### config.mk
export PLATFORM = asap7
export DESIGN_NAME = alu_arbiter
export DESIGN_NICKNAME = d
export VERILOG_FILES = /design/src/rtl/alu_arb_pkg.sv /design/src/rtl/alu_arb_grant.sv /design/src/rtl/alu_arbiter.sv
export SDC_FILE = /design/constraint.sdc
export NUM_CORES = 1
export LEC_CHECK = 0
export ABC_CLOCK_PERIOD_IN_PS = 570
export BUFFER_PORTS_ARGS = -buffer_cell BUFx2_ASAP7_75t_R
export CAP_MARGIN = 20
export CORE_MARGIN = 1.2
export CORE_UTILIZATION = 30
export CORNER = TC
export CTS_CLUSTER_SIZE = 25
export DETAILED_ROUTE_END_ITERATION = 12
export GPL_ROUTABILITY_DRIVEN = 0
export PLACE_DENSITY = 0.63
export REMOVE_ABC_BUFFERS = 1
export SLEW_MARGIN = 25
export SYNTH_ARGS = -nofsm -noshare
export SYNTH_HDL_FRONTEND = slang
export SYNTH_SLANG_ARGS = --single-unit
### constraint.sdc
# times in ps, capacitances in fF
create_clock -name clk -period 570 [get_ports clk]
set_input_delay 114 -clock clk [delete_from_list [all_inputs] [get_ports clk]]
set_output_delay 114 -clock clk [all_outputs]
set_load 5 [all_outputs]
### src/rtl/alu_arb_pkg.sv
// Shared ALU arbiter types: ALU op codes, response slot states, requester ids.
// Used by alu_arbiter and alu_arb_grant.
package alu_arb_pkg;

   localparam int NUM_REQ = 2;
   localparam int REQ_EXE = 0;
   localparam int REQ_BRU = 1;

   typedef enum logic [3:0] {
      ALU_AND     = 4'b0000,
      ALU_OR      = 4'b0001,
      ALU_NOR     = 4'b0010,
      ALU_ADD     = 4'b0011,
      ALU_SUB     = 4'b0100,
      ALU_LUI     = 4'b0101,
      ALU_SLL     = 4'b0111,
      ALU_SRL     = 4'b1000,
      ALU_BNE     = 4'b1001,
      ALU_NOP_BEQ = 4'b1111
   } alu_op_e;

   typedef enum logic {
      SLOT_EMPTY = 1'b0,
      SLOT_FULL  = 1'b1
   } slot_e;

endpackage

### src/rtl/alu_arb_grant.sv
// Two-way grant logic for the shared ALU; round-robin by default,
// fixed priority to requester 0 when ALU_ARB_FIXED_PRIO_EN is defined.
module alu_arb_grant
   import alu_arb_pkg::*;
(
   input  logic               clk,
   input  logic               reset,
   input  logic [NUM_REQ-1:0] eligible,
   output logic [NUM_REQ-1:0] grant
);

   // High means requester 1 was served last, so requester 0 wins next tie.
   logic last_grant;

`ifdef ALU_ARB_FIXED_PRIO_EN
   assign last_grant = 1'b1;
`else
   always_ff @(posedge clk) begin
      if (!reset) begin
         last_grant <= 1'b1;
      end else if (|grant) begin
         last_grant <= grant[REQ_BRU];
      end
   end
`endif

   always_comb begin
      grant = '0;
      unique case (eligible)
         2'b01:   grant = 2'b01;
         2'b10:   grant = 2'b10;
         2'b11:   grant = last_grant ? 2'b01 : 2'b10;
         default: grant = '0;
      endcase
   end

endmodule

### src/rtl/alu_arbiter.sv
// Shares one combinational ALU between execute (0) and branch unit (1).
// Priority mode selected by ALU_ARB_FIXED_PRIO_EN (default round-robin).
module alu_arbiter
   import alu_arb_pkg::*;
#(
   parameter int DATA_WIDTH = 32
) (
   input  logic                  clk,
   input  logic                  reset,
   input  logic [1:0]            req_valid,
   input  logic [3:0]            req_op0,
   input  logic [3:0]            req_op1,
   input  logic [DATA_WIDTH-1:0] req_a0,
   input  logic [DATA_WIDTH-1:0] req_a1,
   input  logic [DATA_WIDTH-1:0] req_b0,
   input  logic [DATA_WIDTH-1:0] req_b1,
   input  logic [4:0]            req_shamt0,
   input  logic [4:0]            req_shamt1,
   output logic [1:0]            req_ready,
   output logic [3:0]            alu_op,
   output logic [DATA_WIDTH-1:0] alu_a,
   output logic [DATA_WIDTH-1:0] alu_b,
   output logic [4:0]            alu_shamt,
   input  logic [DATA_WIDTH-1:0] alu_result,
   input  logic                  alu_zero,
   output logic [1:0]            rsp_valid,
   input  logic [1:0]            rsp_ready,
   output logic [DATA_WIDTH-1:0] rsp_result0,
   output logic [DATA_WIDTH-1:0] rsp_result1,
   output logic [1:0]            rsp_zero
);

   logic [NUM_REQ-1:0] full;
   logic [NUM_REQ-1:0] eligible;
   logic [NUM_REQ-1:0] grant;

   // A full slot may accept a new result only if it drains this cycle.
   // Gating with reset keeps the ALU idle and blocks grants during reset.
   assign eligible = req_valid
                   & (~full | rsp_ready)
                   & {NUM_REQ{reset}};

   alu_arb_grant u_grant (
      .clk      (clk),
      .reset    (reset),
      .eligible (eligible),
      .grant    (grant)
   );

   assign req_ready = grant;

   always_comb begin
      alu_op    = ALU_NOP_BEQ;
      alu_a     = '0;
      alu_b     = '0;
      alu_shamt = '0;
      unique case (1'b1)
         grant[REQ_EXE]: begin
            alu_op    = req_op0;
            alu_a     = req_a0;
            alu_b     = req_b0;
            alu_shamt = req_shamt0;
         end
         grant[REQ_BRU]: begin
            alu_op    = req_op1;
            alu_a     = req_a1;
            alu_b     = req_b1;
            alu_shamt = req_shamt1;
         end
         default: begin
            alu_op    = ALU_NOP_BEQ;
            alu_a     = '0;
            alu_b     = '0;
            alu_shamt = '0;
         end
      endcase
   end

   for (genvar i = 0; i < NUM_REQ; i++) begin : g_slot
      slot_e                 state_q;
      slot_e                 state_d;
      logic [DATA_WIDTH-1:0] data_q;
      logic                  zero_q;

      always_ff @(posedge clk) begin
         if (!reset) begin
            state_q <= SLOT_EMPTY;
         end else begin
            state_q <= state_d;
         end
      end

      always_comb begin
         state_d = state_q;
         unique case (state_q)
            SLOT_EMPTY: begin
               if (grant[i]) begin
                  state_d = SLOT_FULL;
               end
            end
            SLOT_FULL: begin
               if (rsp_ready[i] && !grant[i]) begin
                  state_d = SLOT_EMPTY;
               end
            end
            default: state_d = SLOT_EMPTY;
         endcase
      end

      always_ff @(posedge clk) begin
         if (!reset) begin
            data_q <= '0;
            zero_q <= 1'b0;
         end else if (grant[i]) begin
            data_q <= alu_result;
            zero_q <= alu_zero;
         end
      end

      assign full[i]      = (state_q == SLOT_FULL);
      assign rsp_valid[i] = full[i];
      assign rsp_zero[i]  = zero_q;
   end

   assign rsp_result0 = g_slot[REQ_EXE].data_q;
   assign rsp_result1 = g_slot[REQ_BRU].data_q;

endmodule

==> impl_metrics.yaml, run 1 <==
clock_network:
  cts_setup_buffers: 0
  hold_buffers: 0
  htreeDepth: 3
  post_cts_resize_count: 0
  clkLatencyLatePin_ps: 62
  cts_sinks: 69
  cts_buffer_depth: 2
  cts_tree: "built"
  path_clk_slew_ps: 24
  cts_buffers: 9
  root_buffer: "BUFx4"
worst_setup_path:
  end_kind: "output pin"
  path_max_fanout: 79
  cpMostUsedCell: "BUFx2"
  worstSetupPathType: "input pin to output pin"
  cp_slowest_cell: "AO32x1"
  r2r_end: "g_slot[0].state_q"
  required_ps: 456
  startpoint: "reset"
  r2r_slack_ps: 217
  cp_slowest_stage_delay_ps: 57
  reg2reg_depth: 6
  timing.rr.start: "g_slot[0].state_q"
  cp-endpoint: "alu_b[16]"
  worstPathCellList: "BUFx2, OA211x2, AO221x2, INVx3, AO32x1, BUFx2"
  critical_path_arrival_ps: 409
  cp-start-kind: "input pin"
drt:
  wl_per_cell_um: 2.459
  vias_per_cell: 6.819
  vias: 5496
  drtIter0Drc: 191
  totalWireLength_um: 1982
  drt_first_pass_iters: 4
  drc: 0
  postRouteAntennaNets: 0
floorplan:
  initial_core_util_pct: 30.95
  dieHeight_um: 15.43
  die_w_um: 15.43
  dieArea_sq_um: 237.9
  ioPinCount: 328
  core_area_sq_um: 164.5
  num_rows: 47
synth:
  synth_area_per_cell_sq_um: 0.1241
  yosysSeqAreaShare_pct: 39.53
  yosysWarnings: 1
  syn_area_sq_um: 50.90
  synth_seq_cells: 69
  synth_cell_type_count: 21
  syn_inst: 410
global_routing:
  grt_max_degree: 80
  grt_pass1_wl_um: 2938
  grt-ovfl-total: 0
  grt_pass1_vias: 5508
  track_usage_pct: 9.624
cells_and_area:
  fillers: 856
  drive_above_1_share_pct: 56.32
  syn_to_final_growth_pct: 47.66
  antenna_cells: 0
  nNetsFinal: 892
sta:
  clock.fmax_mhz: 1911
  fin_crit_ps: 523.3
  skew_ps: 3.019
  setup_viol: 0
  fin_crit_sh_pct: 91.80
  hold_viol: 0
  slew_violations: 0
  slew_headroom_pct: 39.34
  tightest_slew_ps: 194.1
  holdWs_ps: 70.88
  rsz0062_at_grt: "false"
  setup_tns_ps: 0
power_and_ir_drop:
  power_w: 0.0004274
  power_density_nw_per_um2: 5686
  p_leak_nw: 69.97
  peakVddDrop_v: 0.001547
hold_path:
  whs_path_depth: 2
  hold_class: "input pin to flop"
status:
  status: "completed"
place:
  portBuffers: 327
  place_hpwl_um: 1561
run:
  maxCapViolations: 0
[final cells by class]
| class | instances | area, sq um | share of cell area (%) |
|---|---|---|---|
| Timing Repair Buffer | 335 | 24.60 | 32.73 |
| Multi-Input combinational cell | 218 | 22.09 | 29.39 |
| Sequential cell | 69 | 20.12 | 26.77 |
| Inverter | 74 | 3.281 | 4.365 |
| Tap cell | 94 | 2.741 | 3.647 |
| Clock buffer | 13 | 2.114 | 2.813 |
| Clock inverter | 3 | 0.2187 | 0.2910 |
[cell usage after synthesis]
cell      count  area, sq um
AO221x2       1       0.1604
DFFHQNx1     69        20.12
INVx1        72        3.149
AO32x1       58        6.765
OA22x2        4       0.5832
BUFx2        33        2.406
BUFx3         2       0.1750
BUFx12f       7        1.837
OA21x2        3       0.3062
AO21x2       26        2.654
INVx3         1      0.07290
AO32x2       11        1.443
INVx2         1      0.05832
NAND2x1       3       0.2624
NOR2x1        2       0.1750
BUFx6f        6       0.8748
AND3x1       66        5.774
AO21x1       40        3.499
OA211x2       3       0.3499
BUFx4f        1       0.1166
OAI21x1       1       0.1166
[worst min-delay path by stage]
stage	startpoint	endpoint	slack, ps
final	alu_result[0]	rsp_result1[0]	71
after global routing	alu_result[20]	rsp_result0[20]	66
after CTS	alu_result[0]	rsp_result1[0]	70
after detailed placement	rsp_result0[6]	rsp_result0[6]	76
after global placement	rsp_result0[14]	rsp_result0[14]	76
after floorplan	g_slot[0].state_q	g_slot[0].state_q	76
[placed cells by master (no fill, tap or decap)]
cell / netlist / routed
AO32x2: 11 / 11
INVx3: 1 / 4
AO221x2: 1 / 1
BUFx4: 0 / 9
DFFHQNx1: 69 / 69
AND3x1: 66 / 66
BUFx3: 2 / 7
OA22x2: 4 / 4
OAI21x1: 1 / 1
NAND2x1: 3 / 3
AO32x1: 58 / 58
BUFx24: 0 / 2
NOR2x1: 2 / 2
AO21x1: 40 / 40
INVx2: 1 / 1
INVx1: 72 / 72
BUFx4f: 1 / 1
BUFx2: 33 / 327
AO21x2: 26 / 26
OA211x2: 3 / 3
OA21x2: 3 / 3
BUFx10: 0 / 1
BUFx6f: 6 / 1
[critical path: cells and delay by family]
| kind | cells | cell delay (ps) |
|---|---|---|
| compound gates | 3 | 143 |
| buf+inv | 3 | 111 |
[metal layers]
layer | up-vias | GRT usage, % | wire, um
M4 | 167 | 7.793 | 330
M5 | 0 | 6.979 | 234
M6 | 0 | 0 | 0
M7 | - | 0 | 0
M1 | 2064 | - | -
M2 | 2733 | 17.82 | 646
M3 | 532 | 15.65 | 770
[flip-flops by register name, summed over array words and instances (netlist names)]
register	flops
g_slot.state_q	2
rsp_result1	32
g_slot.zero_q	2
u_grant.last_grant	1
rsp_result0	32
[per-stage QoR]
stage | util, % | area, sq um | cells | worst slack (ps)
global placement | 44.28 | 72.83 | 790 | 67.68
finish | 45.70 | 75.16 | 806 | 46.74
floorplan | - | 45.49 | 361 | -28.77
detailed placement | 44.28 | 72.83 | 790 | 63.03
CTS | 45.70 | 75.16 | 806 | 62.48
global route | 45.70 | 75.16 | 806 | 43.54
[cells by family after synthesis]
kind of cell / share of synthesized area [%]
compound gates: 31.19
buf+inv: 17.07
flops: 39.53
simple gates: 12.20
[power breakdown]
| group | total (W) | leakage [nW] | switching, W | internal, W |
|---|---|---|---|---|
| registers | 0.000160 | 15.5 | 0.00000338 | 0.000157 |
| logic | 0.000138 | 51.3 | 0.0000800 | 0.0000578 |
| clock network | 0.000129 | 3.18 | 0.0000534 | 0.0000757 |
| total | 0.000427 | 70.0 | 0.000137 | 0.000290 |
(Power assumes the default switching activity.)
==> run 2, diff against run 1 <==
Settings changed: CORE_UTILIZATION 30 to 44, PLACE_DENSITY 0.63 to 0.86.
==> run 2 against run 1 <==
Against the previous run:
- global-route usage increased by 2.9 points
- clock power decreased by 6%
- die area decreased by 27%
- maximum frequency decreased by 4.1%
- combinational power about the same
- final area decreased by 0.47%
- wire length decreased by 4.9%
- power decreased by 2.0%
- sequential share of layout area increased by 0.13 points
- final cell count decreased by 1.9%
- clock-buffer cell count decreased by 1
- largest cell class unchanged
- largest power group unchanged
- highest routed layer unchanged
==> impl_metrics.yaml, run 2 (synthesis results as in run 1) <==
status:
  status: "completed"
floorplan:
  num_rows: 39
  core_area_sq_um: 112.6
  dieArea_sq_um: 173.1
  dieHeight_um: 13.16
  initial_core_util_pct: 45.21
  ioPinCount: 328
  die_w_um: 13.16
cells_and_area:
  final_cell_mix: "327 x BUFx2, 72 x INVx1, 69 x DFFHQNx1"
  layout_commonest_cell: "BUFx2"
  fin_util_pct: 66.45
  drive_above_1_share_pct: 56.38
  antenna_cells: 0
  nNetsFinal: 893
  syn_to_final_growth_pct: 46.98
  final-instance-count-excl-fill: 791
clock_network:
  post_cts_resize_count: 0
  htreeDepth: 3
  cts_sinks: 69
  root_buffer: "BUFx4"
  hold_buffers: 0
  clkLatencyLatePin_ps: 62
  cts_buffer_depth: 2
  cts_buffers: 9
  path_clk_slew_ps: 25
  cts_setup_buffers: 0
  cts_tree: "built"
power_and_ir_drop:
  seqPwrFrac_pct: 38.3
  p_clk_share_pct: 28.9
  comb_power_share_pct: 32.9
  p_sw_share_pct: 33.29
  p_int_w: 0.0002794
  power_density_nw_per_um2: 5600
  peakVddDrop_v: 0.004354
  p_leak_nw: 69.81
  switchingPower_w: 0.0001395
worst_setup_path:
  end_kind: "output pin"
  worstSetupPathType: "input pin to output pin"
  path_max_fanout: 81
  timing.rr.start: "g_slot[0].state_q"
  critical_path_arrival_ps: 432
  startpoint: "reset"
  r2r_slack_ps: 213
  required_ps: 456
  cp-start-kind: "input pin"
sta:
  setup_tns_ps: 0
  slew_violations: 0
  fin_crit_ps: 545.5
  holdWs_ps: 70.73
  rsz0062_at_grt: "false"
  clock.fmax_mhz: 1833
  setup_ws_ps: 24.48
  setup_viol: 0
  tightest_slew_ps: 189.8
  hold_viol: 0
  skew_ps: 3.767
  fin_crit_sh_pct: 95.70
  slew_headroom_pct: 40.69
global_routing:
  m3_usage_pct: 21.56
  grtUsagem2_pct: 21.49
  grt-busiest-layer: "M3"
  grt_max_degree: 82
  grt_use_m4_pct: 9.995
  grt_pass1_wl_um: 2798
  grt_pass1_vias: 5458
  track_usage_pct: 12.54
  grt-ovfl-total: 0
drt:
  drt_first_pass_iters: 4
  drtIter0Drc: 150
  vias: 5585
  postRouteAntennaNets: 0
  totalWireLength_um: 1884
  drc: 0
  vias_per_cell: 7.061
  wl_per_cell_um: 2.382
hold_path:
  hold_class: "input pin to flop"
  min-delay-start: "alu_result[31]"
place:
  place_hpwl_um: 1508
  numPlacedInstances: 775
  place_ws_ps: 42.82
  portBuffers: 327
run:
  maxCapViolations: 0
-- run 2: stage by stage --
step | total power (W) | area, sq um
3_5_place_dp | 0.0003038 | 72.45
3_3_place_gp | 0.0003028 | 72.45
2_1_floorplan | 0.0002462 | 45.49
6_report | 0.0004189 | 74.81
5_1_grt | 0.0004297 | 74.81
4_1_cts | 0.0004198 | 74.81
-- run 2: worst paths after layout --
path / cells after the start / endpoint
setup / recovery: 6 / alu_a[21]
hold / removal: 2 / rsp_result1[31]
setup reg to reg: 6 / rsp_result0[7]
hold reg to reg: 3 / rsp_result0[23]
-- run 2: power groups by stage --
stage / Sequential [W] / Clock, W / Combinational [W]
final: 0.000160 / 0.000121 / 0.000138
after global routing: 0.000161 / 0.000126 / 0.000143
after CTS: 0.000160 / 0.000121 / 0.000138
after detailed placement: 0.000166 / 0 / 0.000137
after global placement: 0.000166 / 0 / 0.000137
after floorplan: 0.000166 / 0 / 0.0000803
-- run 2: critical path, stage by stage --
cell and delay, ps:
BUFx2 36, OA211x2 56, AO221x2 39, INVx3 58, AO32x2 62, BUFx2 30
-- run 2: area by class of cell --
class / instances / area (sq um)
Clock inverter: 4 / 0.5978
Sequential cell: 69 / 20.12
Clock buffer: 12 / 1.764
Timing Repair Buffer: 336 / 24.68
Fill cell: 575 / 37.78
Tap cell: 78 / 2.274
Inverter: 74 / 3.281
Multi-Input combinational cell: 218 / 22.09
-- run 2: layer usage --
metal  routed length [um]  share of wire [%]
M2                    526                 28
M3                    775                 41
M4                    344                 18
M5                    237                 13
M6                      0                  0
M7                      0                  0
==> run 3, diff against run 2 <==
--- a/config.mk
+++ b/config.mk
@@ -6,14 +6,15 @@
 export NUM_CORES = 1
 export LEC_CHECK = 0
+export ABC_AREA = 1
 export ABC_CLOCK_PERIOD_IN_PS = 570
 export BUFFER_PORTS_ARGS = -buffer_cell BUFx2_ASAP7_75t_R
 export CAP_MARGIN = 20
 export CORE_MARGIN = 1.2
-export CORE_UTILIZATION = 44
+export CORE_UTILIZATION = 50
 export CORNER = TC
 export CTS_CLUSTER_SIZE = 25
 export DETAILED_ROUTE_END_ITERATION = 12
 export GPL_ROUTABILITY_DRIVEN = 0
-export PLACE_DENSITY = 0.86
+export PLACE_DENSITY = 0.87
 export REMOVE_ABC_BUFFERS = 1
 export SLEW_MARGIN = 25
==> constraint.sdc (replaced) <==
# times in ps, capacitances in fF
create_clock -name clk -period 570 [get_ports clk]
set_input_delay 114 -clock clk [delete_from_list [all_inputs] [get_ports clk]]
set_output_delay 114 -clock clk [all_outputs]
set_load 10 [all_outputs]
==> run 3 against run 2 <==
Against the previous run:
- clock-buffer cell count unchanged
- clock power fell by 25%
- sequential share of layout area shrank 6.4 points
- critical path depth increased by 3
- final area increased by 31%
- power increased by 4.2%
- first-iteration DRC count down 11%
- maximum frequency rose by 6.8%
- utilization is 4.3 points higher
- die area rose by 20%
- clock skew is essentially flat
- critical endpoint is now alu_op[0]
- register-to-register slack worse by 41 ps
==> impl_metrics.yaml, run 3 <==
synth:
  synth_area_per_cell_sq_um: 0.1149
  synth_top_area_cell: "DFFHQNx1"
  synthFlopType: "DFFHQNx1"
  yosysSeqAreaShare_pct: 27.84
  synth_seq_cells: 69
  async_reset_ff_share_pct: 0
  syn_area_sq_um: 72.27
  synth_top_cell_area_share_pct: 27.84
  yosysMostFrequentCell: "INVx1"
  synth_area_leaders: "DFFHQNx1 28%, NAND3x1 15%, OAI22x1 14%"
  syn_inst: 629
  ys_top_cells_by_count: "214 x INVx1, 69 x DFFHQNx1, 69 x OAI22x1"
  synth_cell_type_count: 14
  yosysWarnings: 1
cells_and_area:
  fillers: 701
  syn_to_final_growth_pct: 35.67
  drive_above_1_share_pct: 38.60
  nNetsFinal: 1113
  postLayoutCellArea_sq_um: 98.05
  final_cell_mix: "327 x BUFx2, 211 x INVx1, 69 x OAI22x1, 69 x DFFHQNx1, 68 x AOI21x1"
  layout_commonest_cell: "BUFx2"
  antenna_cells: 0
drt:
  route.m3.wl_um: 927
  vias_per_cell: 6.517
  totalWireLength_um: 2192
  wl_per_cell_um: 2.157
  wl_m2_um: 638
  drtIter0Drc: 133
  drt_first_pass_iters: 4
  vias: 6621
  m4_wirelength_um: 402
  postRouteAntennaNets: 0
  drc: 0
worst_setup_path:
  cp-start-kind: "input pin"
  r2r_end: "rsp_result0[9]"
  end_kind: "output pin"
  path_max_fanout: 75
  worstSetupPathType: "input pin to output pin"
  r2r_slack_ps: 171
  cp_slowest_stage_delay_ps: 38
  timing.rr.start: "g_slot[0].state_q"
  reg2reg_depth: 6
  required_ps: 456
  critPathTopFamily: "simple AND/OR/NAND/NOR gates"
  worstPathCellList: "BUFx2, NAND2x1, NOR2x2, NAND2x2, NAND2x1, BUFx10, NOR2x1, NOR2x1, BUFx2"
  cp_slowest_cell: "BUFx2"
  critical_path_arrival_ps: 397
  path_buf_inv: 3
sta:
  rsz0062_at_grt: "false"
  hold_viol: 0
  slew_headroom_pct: 27.12
  fin_crit_sh_pct: 89.58
  skew_ps: 3.763
  tightest_slew_ps: 233.2
  setup_viol: 0
  fin_crit_ps: 510.6
  clock.fmax_mhz: 1958
  slew_violations: 0
  holdWs_ps: 62.78
floorplan:
  dieArea_sq_um: 208.0
  initial_core_util_pct: 52.16
  num_rows: 43
  dieHeight_um: 14.42
  core_area_sq_um: 138.6
  die_w_um: 14.42
  ioPinCount: 328
clock_network:
  cts_setup_buffers: 0
  cts_buffers: 9
  clkLatencyLatePin_ps: 61
  path_clk_slew_ps: 21
  hold_buffers: 0
  root_buffer: "BUFx4"
  post_cts_resize_count: 0
  htreeDepth: 3
  cts_sinks: 69
  cts_buffer_depth: 2
  cts_tree: "built"
power_and_ir_drop:
  p_sw_share_pct: 42.62
  seqPwrFrac_pct: 35.3
  p_leak_nw: 81.66
  peakVddDrop_v: 0.001887
  p_int_w: 0.0002504
  p_clk_share_pct: 20.8
  power_density_nw_per_um2: 4452
  comb_power_share_pct: 43.9
  switchingPower_w: 0.0001860
global_routing:
  grt-ovfl-total: 0
  grt_pass1_wl_um: 3314
  grt_max_degree: 76
  track_usage_pct: 12.61
  grt_pass1_vias: 6428
place:
  place_hpwl_um: 1778
  portBuffers: 327
  placed_cell_area_sq_um: 95.98
hold_path:
  hold_class: "flop to flop"
  worst_hold_path.endpoint: "rsp_result1[19]"
  min-delay-start: "rsp_result1[19]"
  whs_path_depth: 3
status:
  status: "completed"
run:
  maxCapViolations: 0
run 3: cell families after synthesis:
| kind of cell | Yosys count | share of synthesized area [%] |
|---|---|---|
| simple gates | 92 | 18.32 |
| flops | 69 | 27.84 |
| compound gates | 203 | 35.55 |
| buf+inv | 265 | 18.30 |
run 3: power groups by stage:
stage / combinational [W] / sequential (W) / clock (W)
after floorplan: 0.000140 / 0.000160 / 0
after global routing: 0.000198 / 0.000154 / 0.0000957
after detailed placement: 0.000191 / 0.000160 / 0
after CTS: 0.000191 / 0.000154 / 0.0000910
after global placement: 0.000190 / 0.000160 / 0
final: 0.000192 / 0.000154 / 0.0000907
run 3: how the worst max path moves through the flow:
stage | from | endpoint | depth (start not counted)
detailed placement | reset | alu_op[2] | 8
floorplan | rsp_ready[1] | req_ready[0] | 5
CTS | reset | alu_op[2] | 8
global placement | reset | alu_op[0] | 8
global route | reset | alu_op[1] | 9
finish | reset | alu_op[0] | 9
run 3: metal layers:
layer  track usage (%)  vias to the layer above
M6                   0                        0
M5               7.694                        2
M2               22.29                     3257
M4               10.11                      192
M1                   -                     2561
M3               22.73                      609
M7                   0                        -
run 3: through the flow:
| step | cells | setup slack (ps) | TNS, ps | power, W | util, % |
|---|---|---|---|---|---|
| after detailed placement | 1001 | 95.22 | 0 | 0.0003505 | 69.27 |
| after global placement | 1001 | 99.04 | 0 | 0.0003496 | 69.27 |
| after global routing | 1016 | 61.77 | 0 | 0.0004478 | 70.77 |
| after CTS | 1014 | 94.11 | 0 | 0.0004361 | 70.30 |
| after floorplan | 578 | -459.3 | -33471 | 0.0002999 | - |
| final | 1016 | 59.38 | 0 | 0.0004365 | 70.77 |
run 3: area by class of cell:
cell class	count	area [sq um]	share of cell area, %
Multi-Input combinational cell	295	38.93	39.70
Timing Repair Buffer	339	25.65	26.16
Sequential cell	69	20.12	20.52
Inverter	214	9.419	9.606
Tap cell	86	2.508	2.558
Clock buffer	12	1.356	1.383
Clock inverter	1	0.07290	0.07435
run 3: worst reg2reg max path, stage by stage (launching register included):
cell and delay, ps:
DFFHQNx1 58, NOR2x1 28, NOR2x2 25, BUFx3 80, INVx2 116, OAI21x1 65
AOI21x1 19
